### src/rtl/serdes_pkg.sv
// Shared definitions for the 10-bit serial link: word width, comma code,
// aligner state encoding and a saturating counter helper.
package serdes_pkg;

   localparam int unsigned WORD_W  = 10;
   localparam int unsigned CNT_W   = 4;
   localparam int unsigned PHASE_W = 4;

   localparam logic [WORD_W-1:0]  K28_5      = 10'b0011111010;
   localparam logic [PHASE_W-1:0] PHASE_LAST = PHASE_W'(WORD_W - 1);

   typedef enum logic [1:0] {
      HUNT   = 2'd0,
      SYNC   = 2'd1,
      LOCKED = 2'd2
   } align_state_e;

   // Counters stick at all-ones instead of wrapping.
   function automatic logic [CNT_W-1:0] sat_inc(input logic [CNT_W-1:0] v);
      return (v == '1) ? v : CNT_W'(v + 1'b1);
   endfunction

endpackage

### src/rtl/word_align_fsm.sv
// Word-boundary aligner: hunts for a comma, confirms it over repeated aligned
// commas, and drops lock after too many misaligned ones.
module word_align_fsm
   import serdes_pkg::*;
#(
   parameter int unsigned LOCK_COUNT   = 3,
   parameter int unsigned UNLOCK_COUNT = 4
) (
   input  logic clk,
   input  logic rst_n,
   input  logic comma_now,
   input  logic phase_zero,
   output logic realign,
   output logic capture,
   output logic locked
);

   localparam logic [CNT_W-1:0] LOCK_CNT   = CNT_W'(LOCK_COUNT);
   localparam logic [CNT_W-1:0] UNLOCK_CNT = CNT_W'(UNLOCK_COUNT);
   localparam logic [CNT_W-1:0] CNT_ONE    = CNT_W'(1);

   align_state_e     state, state_nxt;
   logic [CNT_W-1:0] comma_cnt, comma_cnt_nxt;
   logic [CNT_W-1:0] err_cnt, err_cnt_nxt;
   logic [CNT_W-1:0] comma_inc, err_inc;

   assign comma_inc = sat_inc(comma_cnt);
   assign err_inc   = sat_inc(err_cnt);

   always_ff @(posedge clk or negedge rst_n) begin
      if (!rst_n) begin
         state     <= HUNT;
         comma_cnt <= '0;
         err_cnt   <= '0;
         locked    <= 1'b0;
      end else begin
         state     <= state_nxt;
         comma_cnt <= comma_cnt_nxt;
         err_cnt   <= err_cnt_nxt;
         locked    <= (state_nxt == LOCKED);
      end
   end

   always_comb begin
      state_nxt     = state;
      comma_cnt_nxt = comma_cnt;
      err_cnt_nxt   = err_cnt;
      realign       = 1'b0;
      capture       = 1'b0;

      case (state)
         HUNT: begin
            if (comma_now) begin
               realign       = 1'b1;
               comma_cnt_nxt = CNT_ONE;
               if (LOCK_COUNT == 1) begin
                  state_nxt   = LOCKED;
                  err_cnt_nxt = '0;
               end else begin
                  state_nxt = SYNC;
               end
            end
         end

         SYNC: begin
            if (comma_now && phase_zero) begin
               comma_cnt_nxt = comma_inc;
               if (comma_inc >= LOCK_CNT) begin
                  state_nxt   = LOCKED;
                  err_cnt_nxt = '0;
               end
            end else if (comma_now) begin
               realign       = 1'b1;
               comma_cnt_nxt = CNT_ONE;
            end
         end

         LOCKED: begin
            capture = phase_zero;
            if (comma_now && phase_zero) begin
               err_cnt_nxt = '0;
            end else if (comma_now) begin
               // Misaligned comma; no realign on the cycle lock is dropped.
               if (err_inc >= UNLOCK_CNT) begin
                  state_nxt     = HUNT;
                  comma_cnt_nxt = '0;
                  err_cnt_nxt   = '0;
               end else begin
                  err_cnt_nxt = err_inc;
               end
            end
         end

         default: state_nxt = HUNT;
      endcase
   end

endmodule

### src/rtl/serial_to_para.sv
// Receive deserializer: shifts the MSB-first serial stream in, aligns on a
// comma and presents each aligned word with a one-cycle valid strobe.
module serial_to_para
   import serdes_pkg::*;
#(
   parameter logic [WORD_W-1:0] COMMA        = K28_5,
   parameter int unsigned       LOCK_COUNT   = 3,
   parameter int unsigned       UNLOCK_COUNT = 4
) (
   input  logic              clk,
   input  logic              rst_n,
   input  logic              serial_in,
   output logic [WORD_W-1:0] para_out,
   output logic              word_valid,
   output logic              comma_flag,
   output logic              locked
);

   logic [WORD_W-1:0]  sr;
   logic [PHASE_W-1:0] phase;
   logic               comma_now;
   logic               phase_zero;
   logic               realign;
   logic               capture;

   assign comma_now  = (sr == COMMA);
   assign phase_zero = (phase == '0);

   word_align_fsm #(
      .LOCK_COUNT   (LOCK_COUNT),
      .UNLOCK_COUNT (UNLOCK_COUNT)
   ) u_align (
      .clk        (clk),
      .rst_n      (rst_n),
      .comma_now  (comma_now),
      .phase_zero (phase_zero),
      .realign    (realign),
      .capture    (capture),
      .locked     (locked)
   );

   // A realign fires the cycle after the comma completes, so phase restarts at 1.
   always_ff @(posedge clk or negedge rst_n) begin
      if (!rst_n) begin
         sr         <= '0;
         phase      <= '0;
         para_out   <= '0;
         word_valid <= 1'b0;
         comma_flag <= 1'b0;
      end else begin
         sr         <= {sr[WORD_W-2:0], serial_in};
         word_valid <= capture;
         comma_flag <= capture & comma_now;
         if (capture) begin
            para_out <= sr;
         end
         if (realign) begin
            phase <= PHASE_W'(1);
         end else if (phase == PHASE_LAST) begin
            phase <= '0;
         end else begin
            phase <= PHASE_W'(phase + 1'b1);
         end
      end
   end

endmodule

### config.mk
export PLATFORM = asap7
export DESIGN_NAME = serial_to_para
export DESIGN_NICKNAME = d
export VERILOG_FILES = /design/src/rtl/serdes_pkg.sv /design/src/rtl/word_align_fsm.sv /design/src/rtl/serial_to_para.sv
export SDC_FILE = /design/constraint.sdc
export NUM_CORES = 1
export LEC_CHECK = 0
export BUFFER_PORTS_ARGS = -buffer_cell BUFx4_ASAP7_75t_R
export CAP_MARGIN = 25
export CORE_ASPECT_RATIO = 1.2
export CORE_UTILIZATION = 50
export CORNER = BC
export CTS_BUF_LIST = BUFx2_ASAP7_75t_R BUFx4_ASAP7_75t_R BUFx8_ASAP7_75t_R
export CTS_CLUSTER_SIZE = 14
export DETAILED_ROUTE_END_ITERATION = 8
export PLACE_DENSITY = 0.73
export SLEW_MARGIN = 0
export SYNTH_ARGS = -nofsm -noshare
export SYNTH_HDL_FRONTEND = slang
export SYNTH_SLANG_ARGS = --single-unit
### constraint.sdc
# times in ps, capacitances in fF
create_clock -name clk -period 190 [get_ports clk]
set_input_delay 28.5 -clock clk [delete_from_list [all_inputs] [get_ports clk]]
set_output_delay 28.5 -clock clk [all_outputs]
set_load 1 [all_outputs]
After elaboration in Yosys (flattened, before gate mapping)
Index checks and enable logic that the tools add are counted.
{"block": "op_classes", "order_cmp": 2, "eq_ne": 13, "reduce_logical": 7, "n_bitwise": 1, "n_mux": 27, "n_addsub": 3}
{"cell": "$mux 4", "n": 14}
{"cell": "$add 4x1->4 const B", "n": 3}
{"cell": "$eq 4x4->1 const B", "n": 3}
{"cell": "$mux 2", "n": 6}
{"cell": "$pmux 4 s3", "n": 1}
{"cell": "$eq 10x8->1 const B", "n": 1}
{"cell": "$pmux 4 s2", "n": 1}
{"cell": "$reduce_and 4->1", "n": 2}
{"cell": "$ne 2x1->1 const B", "n": 3}
{"cell": "$pmux 2 s3", "n": 1}
{"cell": "$eq 2x2->1 const B", "n": 2}
{"cell": "$ge 4x2->1 const B", "n": 1}
{"cell": "$ge 4x3->1 const B", "n": 1}
{"cell": "$logic_not 4->1", "n": 1}
{"cell": "$ne 2x2->1 const B", "n": 2}
{"cell": "$mux 1", "n": 3}
{"cell": "$ne 3x2->1 const B", "n": 1}
{"cell": "$reduce_bool 3->1", "n": 1}
{"cell": "$eq 2x1->1 const B", "n": 1}
{"cell": "$logic_not 2->1", "n": 1}
{"cell": "$pmux 1 s2", "n": 1}
{"cell": "$reduce_bool 2->1", "n": 1}
{"cell": "$and 1x1->1", "n": 1}
{"cell": "$logic_and 1x1->1", "n": 1}
{"block": "word_totals", "reg_bits": 37, "output_inout_bits": 13, "wordCells": 62, "inputBits": 3}

Depth between registers and ports, before layout
Gate-level depths: netlist (run 1).
{"block": "depth", "word_depth": 8, "depth_mapped": 6}

By module
From an unflattened synthesis (run 1), not the netlist that was laid out.
{"block": "hier_totals", "hier_cells": 144, "area_unflattened_um2": 22.409}
{"mod": "serial_to_para", "n_inst": 1, "area_each_um2": 14.974, "cells_per_inst": 91}
{"mod": "word_align_fsm", "n_inst": 1, "area_each_um2": 7.436, "cells_per_inst": 53}

Least setup slack after synthesis (run 1)
No wires, ideal clock.
{"block": "synth_path", "path_kind": "register to register", "start": "register phase[0]", "end": "register u_align.comma_cnt[2]", "synth_period_minus_slack_ps": 199.3, "stages_incl_launch_ff": 7, "setup_slack_ps": -9.3, "path_buffers": 1, "arrival_ps": 184.0, "setup_ps": 15.3, "cell_sequence": "DFFASRHQNx1 AND4x1 INVx2 OR5x1 BUFx3 AO21x1 AOI22x1"}
{"block": "synth_via", "elab_chain_len": 4}
{"element": "start: declaration", "line": "serial_to_para.sv:20", "text": "logic [PHASE_W-1:0] phase;"}
{"element": "start signal: assignment", "line": "serial_to_para.sv:62", "text": "phase <= PHASE_W'(phase + 1'b1);"}
{"element": "$logic_not 4->1 *", "line": "serial_to_para.sv:27", "text": "assign phase_zero = (phase == '0);"}
{"element": "$logic_and 1x1->1 *", "line": "word_align_fsm.sv:66, word_align_fsm.sv:80"}
{"element": "$mux 4 or $ne 2x2->1 (tied branches)"}
{"element": "$pmux 4 s3 or $reduce_and 4->1 (tied branches)"}
{"element": "end signal: assignment", "line": "word_align_fsm.sv:38", "text": "comma_cnt <= comma_cnt_nxt;"}
{"element": "end: declaration", "line": "word_align_fsm.sv:23", "text": "logic [CNT_W-1:0] comma_cnt, comma_cnt_nxt;"}
Mark *: on every way between the ends. The rest lies on a longest branch, timed or not.
A chain may end at the register's enable or synchronous reset.

Worst setup path in the final report (run 1)
{"block": "layout_path", "start": "register sr[6]", "end": "register u_align.comma_cnt[2]"}
{"block": "layout_via", "elab_chain_len": 4}
{"element": "start: declaration", "line": "serial_to_para.sv:19", "text": "logic [WORD_W-1:0] sr;"}
{"element": "start signal: assignment", "line": "serial_to_para.sv:51", "text": "sr <= {sr[WORD_W-2:0], serial_in};"}
{"element": "$eq 10x8->1 *", "line": "serial_to_para.sv:26", "text": "assign comma_now = (sr == COMMA);"}
{"element": "$mux 4 or $logic_and 1x1->1 (tied branches)"}
{"element": "$mux 4 or $ne 2x2->1 (tied branches)"}
{"element": "$pmux 4 s3 or $reduce_and 4->1 (tied branches)"}
Marked as above.

==> flow_metrics.tcl, run 1 <==
set metrics [dict create \
    outcome "finished, violations left" \
    failing_checks "setup timing" \
    timing.rr.start "sr[6]" \
    hold_violations 0 \
    cts.clk_slew.worst_paths_ps 24 \
    dp.cells 274 \
    first_global_vias 1529 \
    finalCoreUtilization_pct 67.1 \
    global_route.usage.total_pct 6.70 \
    final_critical_path_setup_slack_ps -0.600 \
    r2r_cells 5 \
    post-route-min-period_ps 191 \
    antennaDiodeCount 0 \
    yosysTopAreaCell "DFFASRHQNx1_ASAP7_75t_R" \
    instances_no_fill 284 \
    die_y_um 9.48 \
    grt_max_degree 35 \
    place.port_buffers 15 \
    die_footprint_um2 78.0 \
    synthesis.area_um2 23.3 \
    cts-buffers-inserted 5 \
    worst-path-max-fanout 6 \
    critPathLaunch "sr[6]" \
    post-layout-total-power_mw 0.510 \
    initial_utilization_pct 51.9 \
    detailedRoute.firstIterationViolations 31 \
    drc_errors 0 \
    total_leakage_power_nw 15.2 \
    first_drt_pass_iteration_count 2 \
    detailed_place.area_um2 29.3 \
    number_of_synthesis_warnings 1 \
    share_of_the_synthesized_area_in_the_top_cell_type_pct 55.3 \
    cts.root.buffer_cell "BUFx2_ASAP7_75t_R" \
    antenna_left 0 \
    total_area_of_multi_input_combinational_cells_um2 8.40 \
    gp_congestion 0.522 \
    worst_hold_path_type "in2reg" \
    netlist_instances 157 \
    cts_htree_levels 2 \
    wl_per_cell_um 1.36 \
    fillCellCount 253 \
    grt_remaining_overflow 0 \
    timing.critical_path.arrival_ps 215 \
    totalNegativeSetupSlack_ps -0.600 \
    p_per_area_nw_per_um2 16900 \
    die_w_um 8.23 \
    area.sequential_um2 12.9 \
    drive_above_1_share_pct 34.8 \
    detail_route.wirelength_um 386 \
    timing_max_transition_violations_final 0 \
    setup.worst_path.end_class "flop" \
    maxClockFrequency_mhz 5250 \
    grt_setup_unrepaired "true" \
    clk_latency_ps 38 \
    setup.worst_path.class "reg2reg" \
    timing.critical_path.from_type "flop" \
    worst_hold_slack_ps 4.02 \
    finalNetCount 232 \
    layout.cell_area.non_filler_um2 30.1 \
    vias 1532 \
    buffer_depth_of_the_longest_clock_path 2 \
    tritoncts_num_sinks 34 \
    grt_first_pass_wirelength_um 659 \
    crit_path_end "u_align.comma_cnt[2]" \
    syn_area_per_cell_um2 0.148 \
    core_region_area_um2 44.9 \
    final.setup_skew_ps 3.13 \
    timing.final.setup_violations 1 \
    detailedPlace.worstSlack_ps 1.26 \
    ff2ff_setup_slack_ps -0.6 \
    synth_seq_cells 34 \
    crit_required_ps 214 \
    max_cap_viol_count 0 \
    final_min_period_over_clock_period_pct 100 \
    seq_area_frac_synth_pct 55.3 \
    netlist-cell-type-count 29 \
    power.ir.vdd_worst_mv 3.78 \
    rr_endpoint "u_align.comma_cnt[2]" \
    area_growth_syn_to_layout_pct 29.2 \
    worstMarginPinSlew_ps 59.7 \
    avgViaCountPerCell 5.39 \
    num_io_pins 16 \
    slew-limit-headroom_pct 81.3 \
    cts_tree "done" \
    core.rowCount 27 \
    post_synth_main_area_contributors "DFFASRHQNx1_ASAP7_75t_R 55%, NAND2x1_ASAP7_75t_R 6.8%, OA21x2_ASAP7_75t_R 6.6%, INVx1_ASAP7_75t_R 6.0%, OAI21x1_ASAP7_75t_R 2.0%" \
    place.detailed.hpwl_um 301 \
]
==> worst min-delay path by stage <==
stage	to	start	slack, ps	cells after the start
after floorplan	comma_flag	rst_n	12	0
after global placement	sr[0]	serial_in	35	1
after detailed placement	sr[0]	serial_in	35	1
after CTS	sr[0]	serial_in	3	2
after global routing	sr[0]	serial_in	0.9	2
final	sr[0]	serial_in	4	2
==> per-layer routing <==
layer,wire [µm],track usage (%),vias to the layer above
M3,217,15.1,55
M6,0,0,0
M7,0,0,-
M1,-,-,608
M2,135,12.7,857
M4,23,2.60,12
M5,9,2.07,0
==> layout by cell type, fill, tap and decap left out, types with 2 or more instances in the layout <==
cell / instances
DFFASRHQNx1_ASAP7_75t_R: 34
TIEHIx1_ASAP7_75t_R: 34
INVx1_ASAP7_75t_R: 32
NAND2x1_ASAP7_75t_R: 18
BUFx3_ASAP7_75t_R: 18
OA21x2_ASAP7_75t_R: 15
BUFx4_ASAP7_75t_R: 15
BUFx2_ASAP7_75t_R: 7
INVx2_ASAP7_75t_R: 6
OR2x2_ASAP7_75t_R: 5
NOR2x1_ASAP7_75t_R: 5
OR3x1_ASAP7_75t_R: 5
OR4x1_ASAP7_75t_R: 4
OAI21x1_ASAP7_75t_R: 4
AND3x1_ASAP7_75t_R: 3
AO21x1_ASAP7_75t_R: 3
AOI211x1_ASAP7_75t_R: 2
OA211x2_ASAP7_75t_R: 2
NOR3x1_ASAP7_75t_R: 2
OR5x1_ASAP7_75t_R: 2
==> where the power goes <==
group / leakage, nW / internal (mW) / total, mW / switching [mW]
clock network: 0.468 / 0.0642 / 0.158 / 0.0941
registers: 3.67 / 0.202 / 0.213 / 0.0109
logic: 11.1 / 0.0680 / 0.138 / 0.0702
total: 15.2 / 0.334 / 0.510 / 0.175
==> repair_timing <==
action,CTS,global route
setup buffers,0,0
endpoints found under the hold margin,22,0
resized for setup,1,0
gates cloned,0,0
endpoints found under the setup margin,1,1
hold buffers,2,0
==> worst max-delay path: stages, from the launching register on <==
cell and delay [ps]:
DFFASRHQNx1_ASAP7_75t_R 46, OR4x1_ASAP7_75t_R 28, OR3x2_ASAP7_75t_R 27, OR5x2_ASAP7_75t_R 44
AO21x1_ASAP7_75t_R 21, AOI22x1_ASAP7_75t_R 11
==> sequential cells by signal (all words and copies together) (netlist names) <==
signal / flops
para_out: 10
comma_flag: 1
u_align.state: 1
phase: 4
word_valid: 1
sr: 10
u_align.comma_cnt: 4
u_align.err_cnt: 2
u_align.locked: 1
==> cell usage after synthesis <==
cell / instances
DFFASRHQNx1_ASAP7_75t_R: 34
INVx1_ASAP7_75t_R: 32
NAND2x1_ASAP7_75t_R: 18
OA21x2_ASAP7_75t_R: 15
INVx2_ASAP7_75t_R: 5
NOR2x1_ASAP7_75t_R: 5
OR2x2_ASAP7_75t_R: 5
OR3x1_ASAP7_75t_R: 5
OAI21x1_ASAP7_75t_R: 4
OR4x1_ASAP7_75t_R: 4
AND3x1_ASAP7_75t_R: 3
AO21x1_ASAP7_75t_R: 3
OR5x1_ASAP7_75t_R: 3
AOI211x1_ASAP7_75t_R: 2
BUFx2_ASAP7_75t_R: 2
BUFx3_ASAP7_75t_R: 2
NOR3x1_ASAP7_75t_R: 2
OA211x2_ASAP7_75t_R: 2
AND2x2_ASAP7_75t_R: 1
AND3x2_ASAP7_75t_R: 1
AND4x1_ASAP7_75t_R: 1
AOI21x1_ASAP7_75t_R: 1
AOI22x1_ASAP7_75t_R: 1
OA22x2_ASAP7_75t_R: 1
OA31x2_ASAP7_75t_R: 1
OR3x2_ASAP7_75t_R: 1
OR4x2_ASAP7_75t_R: 1
TIEHIx1_ASAP7_75t_R: 1
XNOR2x2_ASAP7_75t_R: 1
==> cells by family (layout without fill, tap and decap cells) <==
logic type / count (synthesis) / after routing / share of synthesized area [%]
DFF: 34 / 34 / 55.3
xor gates and xnor gates: 1 / 1 / 0.688
AOI/OAI and AO/OA: 30 / 30 / 14.9
other: 1 / 34 / 0.188
and+or+nand+nor: 50 / 50 / 20.3
buffers and inverters: 41 / 81 / 8.63
==> final cells by class <==
type	count	share of cell area [%]
flip-flops and latches	34	42.8
multi-input cells	81	27.9
repair buffers	36	11.3
inverters	37	5.61
well taps	54	5.23
tie cells	34	4.94
clock buffers	6	1.79
clock inverters	2	0.484
Note: power is estimated with default switching activity, not from simulation.
==> inputs of run 2 (changes only) <==
SLEW_MARGIN = 5   (was 0)
clock period = 160 ps   (was 190 ps; I/O delays follow)
==> run 2 against run 1 <==
Effect of this change: the run still ends with setup timing unresolved; final cell count up 6.7%; sequential power up 19%; hold slack better by 1.5 ps; non-clock buffer count up 19; sequential cell count unchanged; clock skew up 0.61 ps; critical path type unchanged; largest cell class unchanged.
==> flow_metrics.tcl, run 2 (synthesized netlist as in run 1, its figures left out) <==
set metrics [dict create \
    outcome "finished, violations left" \
    failing_checks "setup timing" \
    commonest_non_fill_non_tap_cells_in_the_layout "34 x DFFASRHQNx1_ASAP7_75t_R, 34 x TIEHIx1_ASAP7_75t_R, 34 x BUFx3_ASAP7_75t_R" \
    global_route.usage.total_pct 7.04 \
    drive_above_1_share_pct 40.2 \
    hold_violations 0 \
    detail_route.wirelength_um 400 \
    grt_setup_unrepaired "true" \
    die_y_um 9.48 \
    timing.critical_path.arrival_ps 214 \
    share_seq_of_total_power_pct 41.2 \
    area_growth_syn_to_layout_pct 36.8 \
    cts.clk_slew.worst_paths_ps 24 \
    total_leakage_power_nw 17.6 \
    post-route-min-period_ps 189 \
    clk_latency_ps 38 \
    grt_max_degree 35 \
    tritoncts_num_sinks 34 \
    netSwitchingPower_mw 0.208 \
    worst_hold_slack_ps 5.50 \
    first_drt_pass_iteration_count 2 \
    core_region_area_um2 44.9 \
    drc_errors 0 \
    pwr-share-comb_pct 28.4 \
    sw_share_pct 33.9 \
    timing_max_transition_violations_final 0 \
    setup.worst_path.class "reg2reg" \
    slew-limit-headroom_pct 81.6 \
    vias 1625 \
    antennaDiodeCount 0 \
    core.rowCount 27 \
    finalNetCount 251 \
    worstMarginPinSlew_ps 59.0 \
    cts_tree "done" \
    detailedRoute.firstIterationViolations 17 \
    timing.final.setup_violations 13 \
    place.detailed.hpwl_um 311 \
    largest_registers "para_out x10, sr x10" \
    die_w_um 8.23 \
    timing.rr.start "sr[3]" \
    maxClockFrequency_mhz 5280 \
    power.ir.vdd_worst_mv 5.54 \
    timing.critical_path.from_type "flop" \
    cts.root.buffer_cell "BUFx2_ASAP7_75t_R" \
    worst-path-max-fanout 6 \
    r2r_cells 5 \
    max_cap_viol_count 0 \
    die_footprint_um2 78.0 \
    place.port_buffers 15 \
    buffer_depth_of_the_longest_clock_path 2 \
    layout.cell_area.non_filler_um2 31.9 \
    detailed_place.area_um2 30.6 \
    wl_per_cell_um 1.32 \
    worst_hold_path_type "in2async" \
    final_critical_path_setup_slack_ps -29.5 \
    setup.worst_path.end_class "flop" \
    avgViaCountPerCell 5.36 \
    cts_htree_levels 2 \
    rr_endpoint "u_align.comma_cnt[2]" \
    clkPwrFrac_pct 30.4 \
    finalCoreUtilization_pct 71.1 \
    ff2ff_setup_slack_ps -29 \
    grt_first_pass_wirelength_um 695 \
    crit_required_ps 184 \
    antenna_left 0 \
    power.internal_mw 0.405 \
    num_io_pins 16 \
    final.setup_skew_ps 3.75 \
    grt_remaining_overflow 0 \
    p_per_area_nw_per_um2 19200 \
    initial_utilization_pct 51.9 \
    gp_congestion 0.538 \
    first_global_vias 1608 \
    cts-buffers-inserted 5 \
    final_min_period_over_clock_period_pct 118 \
]
## run 2: cell count changes in the layout (fill, tap and decap cells not counted), sizes merged
cell / change
BUF: +19
## run 2: routing by layer
layer,wire length [µm],global-route usage (%)
M3,221,15.2
M5,9,2.41
M7,0,0
M6,0,0
M4,28,2.60
M2,140,14.1
## run 2: repair_timing
item	4_1_cts	5_1_grt
hold buffers	3	0
cloned	1	0
pin swaps	1	2
gates resized for setup	6	3
setup buffers	0	1
endpoints found under the hold margin	35	0
setup endpoints to repair	24	23
## run 2: layout make-up
cell class / count / area [µm²]
Tap cell: 54 / 1.57
Inverter: 37 / 1.69
Tie cell: 34 / 1.49
Multi-Input combinational cell: 81 / 8.41
Clock inverter: 2 / 0.146
Sequential cell: 34 / 12.9
Fill cell: 230 / 13.0
Timing Repair Buffer: 55 / 5.15
Clock buffer: 6 / 0.539
## run 2: worst max-delay path: stages (launching register included)
cell and delay (ps):
DFFASRHQNx1_ASAP7_75t_R 46, OR4x1_ASAP7_75t_R 28, OR3x2_ASAP7_75t_R 27, OR5x2_ASAP7_75t_R 43
AO21x1_ASAP7_75t_R 21, AOI22x1_ASAP7_75t_R 11
## run 2: how the worst max path moves through the flow
stage / from / to / slack, ps / cells after the start
2_1_floorplan: phase[0] / u_align.comma_cnt[2] / -35 / 6
3_3_place_gp: sr[3] / u_align.comma_cnt[2] / -23 / 5
3_5_place_dp: sr[3] / u_align.comma_cnt[2] / -26 / 5
4_1_cts: sr[3] / u_align.comma_cnt[2] / -29 / 5
5_1_grt: sr[5] / u_align.comma_cnt[2] / -32 / 5
6_report: sr[3] / u_align.comma_cnt[2] / -29 / 5
## run 2: power by group through the flow
stage	logic, mW	registers, mW	clock network, mW
3_5_place_dp	0.172	0.260	0
2_1_floorplan	0.105	0.275	0
4_1_cts	0.174	0.253	0.188
6_report	0.174	0.253	0.186
5_1_grt	0.182	0.254	0.198
3_3_place_gp	0.168	0.259	0
## run 2: metrics by stage
stage / worst slack [ps] / instances / total power, mW / TNS [ps]
finish: -29.5 / 303 / 0.613 / -262
global route: -32.5 / 303 / 0.634 / -322
CTS: -28.8 / 302 / 0.615 / -260
detailed placement: -25.5 / 290 / 0.432 / -277
global placement: -22.9 / 290 / 0.427 / -242
floorplan: -34.8 / 190 / 0.380 / -403
==> inputs of run 3 (changes only) <==
ABC_CLOCK_PERIOD_IN_PS = 231   (was not set)
PLACE_DENSITY = 0.71   (was 0.73)
clock period = 231 ps   (was 160 ps; I/O delays follow)
==> run 3 against run 2 <==
Effect of this change: the run now ends clean; fmax down 11%; sequential share of layout area up 4.6 points; utilization down 7.2 points; clock power down 30%; final cell count down 12%; total power down 33%; wire length down 14%; register-to-register slack better by 47 ps; critical endpoint unchanged; largest power group unchanged.
==> flow_metrics.tcl, run 3 (synthesized netlist as in run 1, its figures left out) <==
set metrics [dict create \
    power.internal_mw 0.267 \
    fillCellCount 249 \
    final_critical_path_setup_slack_ps 18.0 \
    die_footprint_um2 78.0 \
    hold_violations 0 \
    num_io_pins 16 \
    timing.critical_path.arrival_ps 237 \
    pwr-share-comb_pct 24.4 \
    timing_max_transition_violations_final 0 \
    maxClockFrequency_mhz 4700 \
    slew-limit-headroom_pct 81.1 \
    hold_buffers 1 \
    die_y_um 9.48 \
    total_area_of_multi_input_combinational_cells_um2 8.37 \
    global_route.usage.total_pct 5.89 \
    place.port_buffers 15 \
    cts.clk_slew.worst_paths_ps 26 \
    cts.root.buffer_cell "BUFx2_ASAP7_75t_R" \
    grt_remaining_overflow 0 \
    grt_util_m4_pct 2.39 \
    worst-path-max-fanout 6 \
    first_drt_pass_iteration_count 2 \
    setup.worst_path.class "reg2reg" \
    timing.final.setup_violations 0 \
    dp.cells 259 \
    first_global_vias 1336 \
    m4WireLength_um 25 \
    total_leakage_power_nw 13.4 \
    share_seq_of_total_power_pct 43.8 \
    cell_with_the_biggest_individual_delay_on_the_critical_path "DFFASRHQNx1_ASAP7_75t_R" \
    cts_tree "done" \
    final.setup_skew_ps 4.22 \
    final_min_period_over_clock_period_pct 92.2 \
    buffer_depth_of_the_longest_clock_path 2 \
    avgViaCountPerCell 5.49 \
    cts-buffers-inserted 5 \
    max_cap_viol_count 0 \
    crit_required_ps 255 \
    gp_congestion 0.503 \
    route.m3.wl_um 189 \
    wl_per_cell_um 1.29 \
    power.ir.vdd_worst_mv 2.40 \
    drive_above_1_share_pct 29.0 \
    cts_htree_levels 2 \
    worst_hold_path_type "in2async" \
    antennaDiodeCount 0 \
    detailedRoute.firstIterationViolations 26 \
    totalNegativeSetupSlack_ps 0 \
    grt_setup_unrepaired "false" \
    post-layout-total-power_mw 0.408 \
    clk_latency_ps 38 \
    grt_most_used_layer "M3" \
    ff2ff_setup_slack_ps 18 \
    worstMarginPinSlew_ps 60.5 \
    area_growth_syn_to_layout_pct 22.9 \
    instances_no_fill 268 \
    die_w_um 8.23 \
    area.sequential_um2 12.9 \
    grt_max_degree 35 \
    place.detailed.hpwl_um 268 \
    timing.critical_path.from_type "flop" \
    worstPathCellList "OR4x1 > OR3x2 > OR5x1 > AO21x1 > AOI22x1" \
    drc_errors 0 \
    setup.worst_path.end_class "flop" \
    antenna_left 0 \
    initial_utilization_pct 51.9 \
    timing.rr.start "sr[6]" \
    cts_post_setup_buffers_inserted 0 \
    outcome "finished clean" \
    p_per_area_nw_per_um2 14300 \
    core.rowCount 27 \
    commonest_non_fill_non_tap_cells_in_the_layout "34 x DFFASRHQNx1_ASAP7_75t_R, 34 x TIEHIx1_ASAP7_75t_R, 32 x INVx1_ASAP7_75t_R" \
    detail_route.wirelength_um 345 \
    detailedPlace.worstSlack_ps 24.3 \
    grt.m2_usage_pct 11.8 \
    rr_endpoint "u_align.comma_cnt[2]" \
    groute.layer.m3.usage_pct 12.6 \
    clkPwrFrac_pct 31.8 \
    postCtsResizedCells 0 \
    finalCoreUtilization_pct 63.8 \
    largest_registers "para_out x10, sr x10" \
    wl_m2_um 122 \
    post-route-min-period_ps 213 \
    core_region_area_um2 44.9 \
    r2r_cells 5 \
    sw_share_pct 34.7 \
    crit_path_max_incr_delay_ps 51 \
    netSwitchingPower_mw 0.142 \
    finalNetCount 216 \
    vias 1470 \
    grt_first_pass_wirelength_um 579 \
    tritoncts_num_sinks 34 \
]
-- run 3: cell count changes in the layout (fill, tap and decap cells not counted) --
cell                previous run  this run
AND4x2_ASAP7_75t_R             1         0
BUFx2_ASAP7_75t_R              8         6
OR5x1_ASAP7_75t_R              2         3
BUFx4f_ASAP7_75t_R             2         0
BUFx3_ASAP7_75t_R             34         4
AND3x1_ASAP7_75t_R             2         3
OR5x2_ASAP7_75t_R              1         0
AND3x2_ASAP7_75t_R             2         1
BUFx6f_ASAP7_75t_R             2         0
BUFx4_ASAP7_75t_R             14        15
AND4x1_ASAP7_75t_R             0         1
-- run 3: how the worst max path moves through the flow --
| stage | startpoint | end | slack (ps) | cells past startpoint |
|---|---|---|---|---|
| 2_1_floorplan | phase[0] | u_align.comma_cnt[2] | 32 | 6 |
| 3_3_place_gp | sr[5] | u_align.comma_cnt[2] | 29 | 5 |
| 3_5_place_dp | sr[6] | u_align.comma_cnt[2] | 24 | 5 |
| 4_1_cts | sr[6] | u_align.comma_cnt[2] | 20 | 5 |
| 5_1_grt | sr[6] | u_align.comma_cnt[2] | 14 | 5 |
| 6_report | sr[6] | u_align.comma_cnt[2] | 18 | 5 |
-- run 3: per-layer routing --
layer,vias up,part of all wire [%]
M2,811,35
M5,0,2.3
M3,69,55
M7,-,0
M1,576,-
M6,0,0
M4,14,7.2
-- run 3: area by class of cell --
type	count	share of cell area (%)
Clock buffer	6	1.88
Clock inverter	2	0.509
Inverter	37	5.90
Multi-Input combinational cell	81	29.2
Sequential cell	34	45.0
Tap cell	54	5.50
Tie cell	34	5.19
Timing Repair Buffer	20	6.82
-- run 3: metrics by stage --
step,instance area [µm²],hold slack [ps]
after floorplan,24.8,17.7
after global placement,27.9,39.1
after detailed placement,27.9,39.4
after CTS,28.6,4.77
after global routing,28.6,2.01
final,28.6,5.04
-- run 3: power groups by stage --
stage / Sequential [mW] / Clock (mW) / Combinational [mW]
floorplan: 0.190 / 0 / 0.0696
global placement: 0.183 / 0 / 0.0966
detailed placement: 0.184 / 0 / 0.0984
CTS: 0.179 / 0.132 / 0.0993
global route: 0.180 / 0.139 / 0.104
finish: 0.179 / 0.130 / 0.0997
-- run 3: critical path, delay by kind of cell, from the launching register on --
| family | cells | cell delay, ps |
|---|---|---|
| AO/OA/AOI/OAI | 2 | 35 |
| flip-flops | 1 | 51 |
| AND/OR/NAND/NOR | 3 | 111 |
